[src/rtl/pwm_capture.sv]
// pwm_capture: measures the high time of three PWM phases over a
// programmable frame and hands each frame's counts to a consumer through
// a valid/ready handshake, with a sticky overrun flag.
// Optional macro PWM_CAPTURE_GLITCH_FILTER_EN inserts a 3-tap majority
// filter after each synchronizer (adds 2 cycles of latency).
module pwm_capture #(
  parameter int D_WIDTH = 19
) (
  input  logic               clk,
  input  logic               rstb,
  input  logic               pwmA_in,
  input  logic               pwmB_in,
  input  logic               pwmC_in,
  input  logic [D_WIDTH-1:0] period_top,
  input  logic               enable,
  output logic [D_WIDTH-1:0] dutyA_out,
  output logic [D_WIDTH-1:0] dutyB_out,
  output logic [D_WIDTH-1:0] dutyC_out,
  output logic               valid,
  input  logic               ready,
  output logic               overrun
);

  typedef enum logic {
    IDLE    = 1'b0,
    MEASURE = 1'b1
  } state_t;

  localparam logic [D_WIDTH-1:0] CNT_MAX = '1;

  logic [2:0] pwm_raw;
  logic [2:0] sync1_q;
  logic [2:0] sync2_q;
  logic [2:0] lvl;

  assign pwm_raw = {pwmC_in, pwmB_in, pwmA_in};

  // Two-flop synchronizer on each asynchronous phase input
  always_ff @(posedge clk or posedge rstb) begin
    if (rstb) begin
      sync1_q <= '0;
      sync2_q <= '0;
    end else begin
      sync1_q <= pwm_raw;
      sync2_q <= sync1_q;
    end
  end

`ifdef PWM_CAPTURE_GLITCH_FILTER_EN
  logic [2:0] tap1_q;
  logic [2:0] tap2_q;
  logic [2:0] filt_q;

  // Registered majority vote over the last three synchronized samples
  always_ff @(posedge clk or posedge rstb) begin
    if (rstb) begin
      tap1_q <= '0;
      tap2_q <= '0;
      filt_q <= '0;
    end else begin
      tap1_q <= sync2_q;
      tap2_q <= tap1_q;
      filt_q <= (sync2_q & tap1_q) | (sync2_q & tap2_q) | (tap1_q & tap2_q);
    end
  end

  assign lvl = filt_q;
`else
  assign lvl = sync2_q;
`endif

  state_t             state_q;
  logic [D_WIDTH-1:0] frame_cnt_q;
  logic [D_WIDTH-1:0] frame_top_q;
  logic [D_WIDTH-1:0] cnt_q  [3];
  logic [D_WIDTH-1:0] cnt_d  [3];
  logic [D_WIDTH-1:0] duty_q [3];
  logic               valid_q;
  logic               overrun_q;
  logic               frame_end;
  logic               load;

  // Per-phase count including this cycle's sample, saturating at all-ones
  generate
    for (genvar gi = 0; gi < 3; gi++) begin : g_phase
      assign cnt_d[gi] = (lvl[gi] && (cnt_q[gi] != CNT_MAX)) ? cnt_q[gi] + 1'b1 : cnt_q[gi];
    end
  endgenerate

  assign frame_end = (frame_cnt_q == frame_top_q);
  assign load      = (state_q == MEASURE) && enable && frame_end;

  // Capture FSM: frame sequencing, accumulation, result hand-off and overrun
  always_ff @(posedge clk or posedge rstb) begin
    if (rstb) begin
      state_q     <= IDLE;
      frame_cnt_q <= '0;
      frame_top_q <= '0;
      valid_q     <= 1'b0;
      overrun_q   <= 1'b0;
      for (int i = 0; i < 3; i++) begin
        cnt_q[i]  <= '0;
        duty_q[i] <= '0;
      end
    end else begin
      case (state_q)
        IDLE: begin
          frame_cnt_q <= '0;
          for (int i = 0; i < 3; i++) cnt_q[i] <= '0;
          if (enable) begin
            frame_top_q <= period_top;
            state_q     <= MEASURE;
          end
        end
        MEASURE: begin
          if (!enable) begin
            // Partial frame is dropped; held results stay for the consumer
            state_q     <= IDLE;
            frame_cnt_q <= '0;
            for (int i = 0; i < 3; i++) cnt_q[i] <= '0;
          end else if (frame_end) begin
            frame_cnt_q <= '0;
            frame_top_q <= period_top;
            for (int i = 0; i < 3; i++) begin
              duty_q[i] <= cnt_d[i];
              cnt_q[i]  <= '0;
            end
          end else begin
            frame_cnt_q <= frame_cnt_q + 1'b1;
            for (int i = 0; i < 3; i++) cnt_q[i] <= cnt_d[i];
          end
        end
        default: state_q <= IDLE;
      endcase

      // A fresh load wins over a same-edge accept
      if (load) begin
        valid_q <= 1'b1;
      end else if (valid_q && ready) begin
        valid_q <= 1'b0;
      end

      if (!enable) begin
        overrun_q <= 1'b0;
      end else if (load && valid_q && !ready) begin
        overrun_q <= 1'b1;
      end
    end
  end

  assign dutyA_out = duty_q[0];
  assign dutyB_out = duty_q[1];
  assign dutyC_out = duty_q[2];
  assign valid     = valid_q;
  assign overrun   = overrun_q;

endmodule

[config.mk]
export PLATFORM = asap7
export DESIGN_NAME = pwm_capture
export DESIGN_NICKNAME = d
export VERILOG_FILES = /design/src/rtl/pwm_capture.sv
export SDC_FILE = /design/constraint.sdc
export NUM_CORES = 1
export LEC_CHECK = 0
export ABC_AREA = 0
export BUFFER_PORTS_ARGS = -buffer_cell BUFx2_ASAP7_75t_R
export CAP_MARGIN = 0
export CORE_MARGIN = 0.5
export CORE_UTILIZATION = 61
export CORNER = TC
export CTS_BUF_LIST = BUFx4_ASAP7_75t_R BUFx8_ASAP7_75t_R BUFx16f_ASAP7_75t_R
export DETAILED_ROUTE_END_ITERATION = 8
export GPL_ROUTABILITY_DRIVEN = 0
export PLACE_DENSITY = 0.95
export SLEW_MARGIN = 20
export SYNTH_ARGS = -nofsm -noshare
export SYNTH_HDL_FRONTEND = slang
export SYNTH_SLANG_ARGS = --single-unit
export TNS_END_PERCENT = 50
[constraint.sdc]
# times in ps, capacitances in fF
create_clock -name clk -period 593 [get_ports clk]
set_input_delay 59.3 -clock clk [delete_from_list [all_inputs] [get_ports clk]]
set_output_delay 59.3 -clock clk [all_outputs]
set_load 1 [all_outputs]
==> results of run 1 <==
==> cell families after synthesis <==
group | synth area share (%)
compound gates | 23.2
xor+xnor | 5.69
buf+inv | 6.78
flops | 45.0
other cells | 0.0323
simple gates | 19.3
==> routing by layer <==
metal | track usage (%) | share of wire, %
M5 | 2.74 | 2.3
M2 | 29.2 | 31
M3 | 29.1 | 55
M7 | 0 | 0
M4 | 2.57 | 12
M6 | 0 | 0.038
==> worst max path at each step <==
| stage | slack (ps) | cells past startpoint | to | start |
|---|---|---|---|---|
| final | 187 | 5 | dutyA_out[5] | state_q |
| after global routing | 175 | 5 | dutyC_out[13] | state_q |
| after CTS | 197 | 5 | frame_cnt_q[11] | frame_cnt_q[6] |
| after detailed placement | 200 | 5 | frame_cnt_q[11] | frame_cnt_q[11] |
| after global placement | 203 | 5 | frame_cnt_q[11] | frame_cnt_q[11] |
| after floorplan | 96 | 1 | cnt_q[0] | rstb |
==> sequential cells by signal (all words and copies together), names as in the netlist <==
register,cells
sync1_q,3
dutyC_out,19
valid,1
frame_top_q,19
cnt_q,57
lvl,3
dutyA_out,19
state_q,1
overrun,1
dutyB_out,19
frame_cnt_q,19
==> final cells by class <==
type / instances / area share, %
clock buffers: 23 / 3.75
tie cells: 161 / 4.46
clock inverters: 5 / 0.268
flip-flops and latches: 161 / 38.7
multi-input cells: 540 / 41.4
repair buffers: 126 / 6.49
well taps: 110 / 2.03
inverters: 106 / 2.96
==> synth_stat cells (16+ instances only) <==
cell type    instances  area, µm²
DFFASRHQNx1        161       61.0
INVx1              106       4.64
AO21x1              58       5.07
AND2x2              56       4.90
OA31x2              55       12.0
NOR2x1              46       4.02
BUFx2               35       2.55
OR3x1               35       3.06
AND3x1              31       2.71
XOR2x2              31       4.97
AND4x1              24       2.45
OR2x2               24       2.10
OR4x1               24       2.45
OAI21x1             22       2.57
AOI211x1            20       3.50
BUFx3               17       1.49
NAND2x1             16       1.40
OA21x2              16       1.63
XNOR2x2             16       2.57
==> report_power, final <==
part	switching [mW]	internal (mW)	leakage [nW]
clock network	0.130	0.215	9.63
registers	0.00980	0.207	24.5
logic	0.0376	0.0276	80.2
total	0.177	0.449	114
==> worst max-delay path: stages, from the launching register on <==
cell and delay [ps]:
DFFASRHQNx1 66, INVx1 60, NAND2x1 102, BUFx6f 60, OA31x2 49, AO31x2 25
==> per-stage QoR <==
stage	setup WS, ps	util (%)	hold WS [ps]
floorplan	95.9	-	46.6
global placement	203	67.2	47.2
detailed placement	200	67.2	47.3
CTS	197	71.1	0.579
global route	175	71.6	0.529
finish	187	71.6	4.32
==> placed cells by master, fill, tap and decap left out, types with 2 or more instances in the layout <==
master / n
INVx4: 4
BUFx16f: 16
OR2x2: 24
AND4x1: 24
BUFx2: 117
OA211x2: 8
BUFx4: 6
DFFASRHQNx1: 161
AND2x2: 56
OR3x1: 35
AOI21x1: 15
BUFx6f: 4
XNOR2x2: 16
NOR2x1: 46
BUFx24: 2
OA21x2: 16
TIEHIx1: 161
OR5x1: 10
INVx1: 105
OA31x2: 55
NOR3x1: 8
AOI211x1: 20
OR4x1: 24
BUFx3: 3
AND5x1: 2
AO31x2: 15
AO21x1: 58
AND3x1: 31
XOR2x2: 31
NAND2x1: 16
OAI21x1: 22
==> impl_metrics.py, run 1 <==
metrics = {
    "synthesis": {
        "yosysUniqueCellTypes": 36,
        "synthesis.area_um2": 136,
        "syn_inst": 864,
        "avgSynthCellArea_um2": 0.157,
        "yosys_register_bits": 161,
        "ys_seq_area_share_pct": 45.0,
        "synth_flop_cell": "DFFASRHQNx1",
        "async_flop_share_pct": 100,
        "synth_warnings": 1,
    },
    "timing": {
        "worstMarginPinSlew_ps": 226,
        "timing.fmax_mhz": 2470,
        "fin_crit_sh_pct": 68.4,
        "fin_worst_skew_ps": 7.41,
        "hold_violations": 0,
        "drv_slew": 0,
        "tns_ps": 0,
        "finalCriticalPeriod_ps": 406,
        "setup_viol": 0,
        "slew_headroom_pct": 29.4,
        "rsz0062_at_grt": "no",
    },
    "worst_setup_path": {
        "reg2reg_from": "state_q",
        "r2r_end": "dutyA_out[5]",
        "worstSetupEndpointType": "register",
        "critPathArrivalTime_ps": 491,
        "ff2ff_setup_slack_ps": 187,
        "cp.required_ps": 678,
        "critPathMaxFanout": 40,
        "critical_path_class": "register to register",
        "critPathLaunchType": "register",
        "worst_r2r_path_depth": 5,
    },
    "die": {
        "fp.dieW_um": 15.9,
        "pin_count": 85,
        "dieArea_um2": 253,
        "core_um2": 221,
        "die-height_um": 15.9,
        "start_util_pct": 61.5,
        "rows": 55,
    },
    "run": {
        "drv_cap": 0,
    },
    "global_routing": {
        "grt_pass1_vias": 8577,
        "overflow": 0,
        "grt_usage_pct": 13.1,
        "grt_max_degree": 99,
        "grt_first_pass_wirelength_um": 4230,
    },
    "power_and_ir_drop": {
        "ir_drop_uv": 3120,
        "power_uw": 627,
        "leakage_nw": 114,
        "power_density_nw_per_um2": 3970,
    },
    "cts": {
        "cts_inserted_buffers": 17,
        "cts-root-buf": "BUFx4",
        "ctsResizeCount": 0,
        "cts_sinks": 161,
        "cts_hold_buf": 30,
        "cts_tree": "done",
        "cts_max_level": 4,
        "clk_latency_ps": 107,
        "clkTransAtPathRegs_ps": 15,
        "clk_path_buf_depth": 2,
        "post-cts-setup-buffers": 0,
    },
    "place": {
        "hpwlAfterDp_um": 1710,
        "portBuffers": 84,
        "place_inst": 1169,
        "postPlaceCellArea_um2": 148,
    },
    "route": {
        "drt-total-wl_um": 2610,
        "m3_length_um": 1440,
        "num_vias": 9313,
        "remaining_drc_errors": 0,
        "drtIter0Drc": 240,
        "drtAntennaViolNets": 0,
        "wl_m4_um": 309,
        "vias_per_cell": 7.56,
        "wirelength_m2_um": 798,
        "drt_pass1_iterations": 6,
        "routedWlPerCell_um": 2.12,
    },
    "layout": {
        "nNetsFinal": 1139,
        "multiInputGateArea_um2": 65.3,
        "antenna_cells": 0,
        "stdcell_count": 1232,
        "area_delta_synth_final_pct": 16.4,
        "fillers": 877,
        "regArea_um2": 61.0,
        "final_area_um2": 158,
        "drive_above_1_share_pct": 33.9,
    },
    "min_path": {
        "worstHoldPathCells": 2,
        "min_from": "enable",
        "hold_path.class": "input port to register",
        "min_to": "state_q",
    },
    "status": {
        "outcome": "finished clean",
    },
}
Power figures use the tool's default switching activity.
==> inputs of run 2 (changes only) <==
- clock period: 593 -> 419 ps (I/O delays scaled with it)
==> run 2 against run 1 <==
Compared with the run above: register-to-register slack got worse by 140 ps; combinational power is 53% higher; first-iteration DRC count shrank 5.0%; die area did not move; clock power grew 45%; largest cell class unchanged; global-route usage up 0.38 points; worst hold slack lost 3.5 ps; via count is 1.0% higher; critical path depth rose by 1.
==> impl_metrics.py, run 2 (synthesized netlist as in run 1, its figures left out) <==
metrics = {
    "status": {
        "outcome": "finished clean",
    },
    "global_routing": {
        "grt_first_pass_wirelength_um": 4320,
        "grt_pass1_vias": 8780,
        "overflow": 0,
        "grt_max_degree": 67,
        "grt_usage_pct": 13.5,
    },
    "route": {
        "drtIter0Drc": 228,
        "drtAntennaViolNets": 0,
        "drt_pass1_iterations": 4,
        "remaining_drc_errors": 0,
        "num_vias": 9410,
        "vias_per_cell": 7.40,
        "routedWlPerCell_um": 2.13,
        "drt-total-wl_um": 2710,
    },
    "worst_setup_path": {
        "critical_path_class": "register to register",
        "max_stage_delay_ps": 80,
        "reg2reg_from": "frame_cnt_q[9]",
        "cp.required_ps": 503,
        "cp_slowest_cell": "DFFASRHQNx1",
        "worstPathCellList": "XOR2x2 -> OR4x1 -> OR2x2 -> OA21x2 -> BUFx3 -> AND3x1",
        "critPathMaxFanout": 24,
        "worst_r2r_path_depth": 6,
        "r2r_end": "cnt_q[10]",
        "critPathLaunchType": "register",
        "ff2ff_setup_slack_ps": 50,
        "critPathArrivalTime_ps": 453,
        "worstSetupEndpointType": "register",
    },
    "die": {
        "start_util_pct": 61.5,
        "dieArea_um2": 253,
        "die-height_um": 15.9,
        "rows": 55,
        "core_um2": 221,
        "pin_count": 85,
        "fp.dieW_um": 15.9,
    },
    "power_and_ir_drop": {
        "leakage_nw": 118,
        "ir_drop_uv": 3500,
        "power_density_nw_per_um2": 5640,
    },
    "layout": {
        "largest_reg_flops": 57,
        "antenna_cells": 0,
        "regMostFlops": "cnt_q",
        "area_delta_synth_final_pct": 18.4,
        "nNetsFinal": 1179,
        "drive_above_1_share_pct": 36.1,
        "layout_common_cells": "161 x DFFASRHQNx1, 161 x TIEHIx1, 147 x BUFx2",
        "final_area_um2": 161,
        "stdcell_count": 1272,
    },
    "place": {
        "pre_cts_ws_ps": 57.9,
        "portBuffers": 84,
        "postPlaceCellArea_um2": 149,
        "hpwlAfterDp_um": 1730,
        "place_inst": 1181,
    },
    "cts": {
        "cts_inserted_buffers": 17,
        "cts_sinks": 161,
        "cts-root-buf": "BUFx4",
        "clk_path_buf_depth": 2,
        "ctsResizeCount": 0,
        "clkTransAtPathRegs_ps": 14,
        "cts_tree": "done",
        "cts_max_level": 4,
        "post-cts-setup-buffers": 0,
        "clk_latency_ps": 108,
    },
    "timing": {
        "drv_slew": 0,
        "setup_viol": 0,
        "fin_worst_skew_ps": 7.13,
        "tns_ps": 0,
        "hold_violations": 0,
        "rsz0062_at_grt": "no",
        "worstMarginPinSlew_ps": 156,
        "fin_crit_sh_pct": 88.0,
        "worst_slack_ps": 50.3,
        "slew_headroom_pct": 51.1,
        "timing.fmax_mhz": 2710,
        "finalCriticalPeriod_ps": 369,
    },
    "run": {
        "drv_cap": 0,
    },
    "min_path": {
        "hold_path.class": "input port to asynchronous set/reset pin",
    },
}
==> run 2: changes by cell type in the layout (fill, tap and decap cells not counted) <==
cell    previous run  this run
BUFx6f             4         5
BUFx8              1         4
BUFx4              6         3
BUFx24             2         0
BUFx3              3        13
INVx4              4         1
BUFx10             0         1
BUFx2            117       147
INVx3              0         3
==> run 2: what timing repair did <==
action | in CTS | in global routing
endpoints found under the setup margin | 0 | 0
endpoints found under the hold margin | 89 | 0
hold buffers | 63 | 0
==> run 2: worst max-delay path by stage <==
stage | depth (start not counted) | end | slack [ps] | startpoint
CTS | 6 | cnt_q[15] | 55 | frame_cnt_q[0]
global route | 6 | cnt_q[27] | 44 | frame_cnt_q[0]
floorplan | 6 | frame_cnt_q[17] | 92 | frame_cnt_q[0]
global placement | 6 | cnt_q[26] | 64 | frame_cnt_q[0]
finish | 6 | cnt_q[10] | 50 | frame_cnt_q[9]
detailed placement | 6 | cnt_q[27] | 58 | frame_cnt_q[0]
==> run 2: area by class of cell <==
type	count	area (µm²)
Tap cell	110	3.21
Clock inverter	5	0.379
Multi-Input combinational cell	540	65.3
Tie cell	161	7.04
Sequential cell	161	61.0
Timing Repair Buffer	166	12.8
Clock buffer	23	6.14
Inverter	106	4.68
Fill cell	839	59.9
==> run 2: critical path, delay by kind of cell, from the launching register on <==
kind,cells,cell delay [ps]
and+or+nand+nor,3,96
xor gates and xnor gates,1,44
buffers and inverters,1,55
DFF,1,80
AOI/OAI and AO/OA,1,67
==> run 2: metrics by stage <==
step	utilization [%]	total power [mW]	hold slack, ps
after floorplan	-	0.383	31.5
after global placement	67.8	0.395	46.7
after detailed placement	67.8	0.396	47.2
after CTS	72.8	0.901	0.104
after global routing	72.8	0.926	0.294
final	72.8	0.906	0.774
==> run 2: where the power goes <==
part           internal, mW  leakage, nW  switching, mW
Clock                 0.315         9.91          0.184
Combinational        0.0432         83.1         0.0572
Sequential            0.293         24.5         0.0134
Total                 0.651          118          0.255
==> run 2: metal layers <==
metal,routed length [µm],track usage [%],vias up
M5,86,3.48,0
M7,0,0,-
M1,-,-,3377
M6,0,0,0
M3,1460,29.4,749
M2,816,30.0,5177
M4,345,2.89,107
==> inputs of run 3 (changes only) <==
- CELL_PAD_IN_SITES_DETAIL_PLACEMENT: default -> 0
- CELL_PAD_IN_SITES_GLOBAL_PLACEMENT: default -> 1
- CORE_UTILIZATION: 61 -> 50
- PLACE_DENSITY: 0.95 -> 0.94
==> run 3 against run 2 <==
Compared with the run above: flip-flop and latch count unchanged; clock skew is 0.65 ps higher; global-route usage is 3.1 points lower; maximum frequency grew 0.37%; non-clock buffer count up 6; clock-buffer cell count fell by 5; worst hold slack improved by 1.3 ps.
==> impl_metrics.py, run 3 (synthesized netlist as in run 1, its figures left out) <==
metrics = {
    "worst_setup_path": {
        "ff2ff_setup_slack_ps": 52,
        "critPathTopFamily": "simple AND/OR/NAND/NOR gates",
        "crit_buf_inv": 3,
        "max_stage_delay_ps": 78,
        "worstPathCellList": "XOR2x2 -> OR4x1 -> NOR3x1 -> BUFx6f -> NAND2x1 -> BUFx3 -> AOI211x1 -> BUFx2",
        "reg2reg_from": "frame_cnt_q[6]",
        "cp.required_ps": 506,
        "critical_path_class": "register to register",
        "critPathMaxFanout": 20,
        "worst_r2r_path_depth": 8,
        "r2r_end": "frame_top_q[4]",
        "cp_slowest_cell": "DFFASRHQNx1",
        "worstSetupEndpointType": "register",
        "critPathLaunchType": "register",
        "critical_path_depth": 8,
        "critPathArrivalTime_ps": 454,
    },
    "power_and_ir_drop": {
        "ir_drop_uv": 3580,
        "power_density_nw_per_um2": 5640,
        "power_uw": 913,
        "leakage_nw": 118,
    },
    "place": {
        "portBuffers": 84,
        "pre_cts_ws_ps": 63.1,
        "postPlaceCellArea_um2": 150,
        "place_inst": 1194,
        "hpwlAfterDp_um": 1740,
    },
    "status": {
        "outcome": "finished clean",
    },
    "min_path": {
        "min_to": "sync1_q[1]",
        "min_from": "pwmB_in",
        "hold_path.class": "input port to register",
        "worstHoldPathCells": 5,
    },
    "timing": {
        "worstMarginPinSlew_ps": 169,
        "rsz0062_at_grt": "no",
        "hold_violations": 0,
        "fin_crit_sh_pct": 87.7,
        "timing.fmax_mhz": 2720,
        "setup_viol": 0,
        "whs_ps": 2.10,
        "tns_ps": 0,
        "slew_headroom_pct": 47.3,
        "fin_worst_skew_ps": 7.77,
        "worst_slack_ps": 51.7,
        "finalCriticalPeriod_ps": 367,
        "drv_slew": 0,
    },
    "layout": {
        "regMostFlops": "cnt_q",
        "final_core_util_pct": 60.9,
        "drive_above_1_share_pct": 36.7,
        "layout_common_cells": "161 x DFFASRHQNx1, 161 x TIEHIx1, 150 x BUFx2",
        "antenna_cells": 0,
        "stdcell_count": 1292,
        "area_delta_synth_final_pct": 19.4,
        "largest_reg_flops": 57,
        "regArea_um2": 61.0,
        "multiInputGateArea_um2": 65.3,
        "nNetsFinal": 1185,
        "fillers": 1257,
        "final_area_um2": 162,
    },
    "route": {
        "drtAntennaViolNets": 0,
        "num_vias": 9200,
        "remaining_drc_errors": 0,
        "drt-total-wl_um": 2550,
        "routedWlPerCell_um": 1.97,
        "drtIter0Drc": 224,
        "vias_per_cell": 7.12,
        "drt_pass1_iterations": 4,
    },
    "die": {
        "dieArea_um2": 305,
        "start_util_pct": 51.0,
        "core_um2": 266,
        "fp.dieW_um": 17.5,
        "rows": 60,
        "pin_count": 85,
        "die-height_um": 17.5,
    },
    "global_routing": {
        "grt_pass1_vias": 8240,
        "grt_max_degree": 66,
        "overflow": 0,
        "grt_first_pass_wirelength_um": 4100,
        "grt_usage_pct": 10.3,
    },
    "run": {
        "drv_cap": 0,
    },
    "cts": {
        "ctsResizeCount": 0,
        "cts_tree": "done",
        "clk_latency_ps": 109,
        "cts_sinks": 161,
        "cts_max_level": 4,
        "cts-root-buf": "BUFx4",
        "cts_inserted_buffers": 17,
        "clkTransAtPathRegs_ps": 16,
        "clk_path_buf_depth": 2,
    },
}
[run 3: cell type report]
class	instances	share of cell area (%)
Tap cell	120	2.16
Inverter	106	2.89
Clock buffer	18	3.30
Sequential cell	161	37.7
Tie cell	161	4.35
Multi-Input combinational cell	540	40.4
Timing Repair Buffer	172	8.27
Clock inverter	14	0.955
[run 3: repair_timing]
action                                 CTS  global route
setup buffers                            0             0
hold buffers                            64             2
endpoints found under the hold margin   88             2
[run 3: power by group]
| group | internal (mW) | total (mW) | leakage (nW) | switching [mW] |
|---|---|---|---|---|
| combinational | 0.0444 | 0.0994 | 83.9 | 0.0549 |
| sequential | 0.292 | 0.305 | 24.5 | 0.0131 |
| clock | 0.293 | 0.508 | 10.0 | 0.215 |
| total | 0.629 | 0.913 | 118 | 0.283 |
[run 3: worst max-delay path by stage]
| stage | startpoint | end | slack, ps |
|---|---|---|---|
| finish | frame_cnt_q[6] | frame_top_q[4] | 52 |
| global route | frame_cnt_q[6] | frame_top_q[8] | 40 |
| floorplan | frame_cnt_q[0] | frame_cnt_q[17] | 92 |
| global placement | cnt_q[38] | dutyA_out[0] | 67 |
| CTS | frame_cnt_q[6] | frame_top_q[8] | 55 |
| detailed placement | frame_cnt_q[0] | cnt_q[43] | 63 |
[run 3: metal layers]
metal  global-route usage [%]  wire length, µm  vias to the layer above  part of all wire [%]
M7                          0                0                        -                     0
M6                          0                0                        0                     0
M5                       1.92               52                        0                   2.0
M4                       2.41              239                       71                   9.4
M3                       21.4             1320                      548                    52
M2                       25.0              939                     5189                    37
M1                          -                -                     3392                     -
[run 3: worst register-to-register path, stage delays in order, from the launching register on]
cell and delay [ps]:
DFFASRHQNx1 78, XOR2x2 39, OR4x1 47, NOR3x1 41
BUFx6f 38, NAND2x1 13, BUFx3 35, AOI211x1 35
BUFx2 22
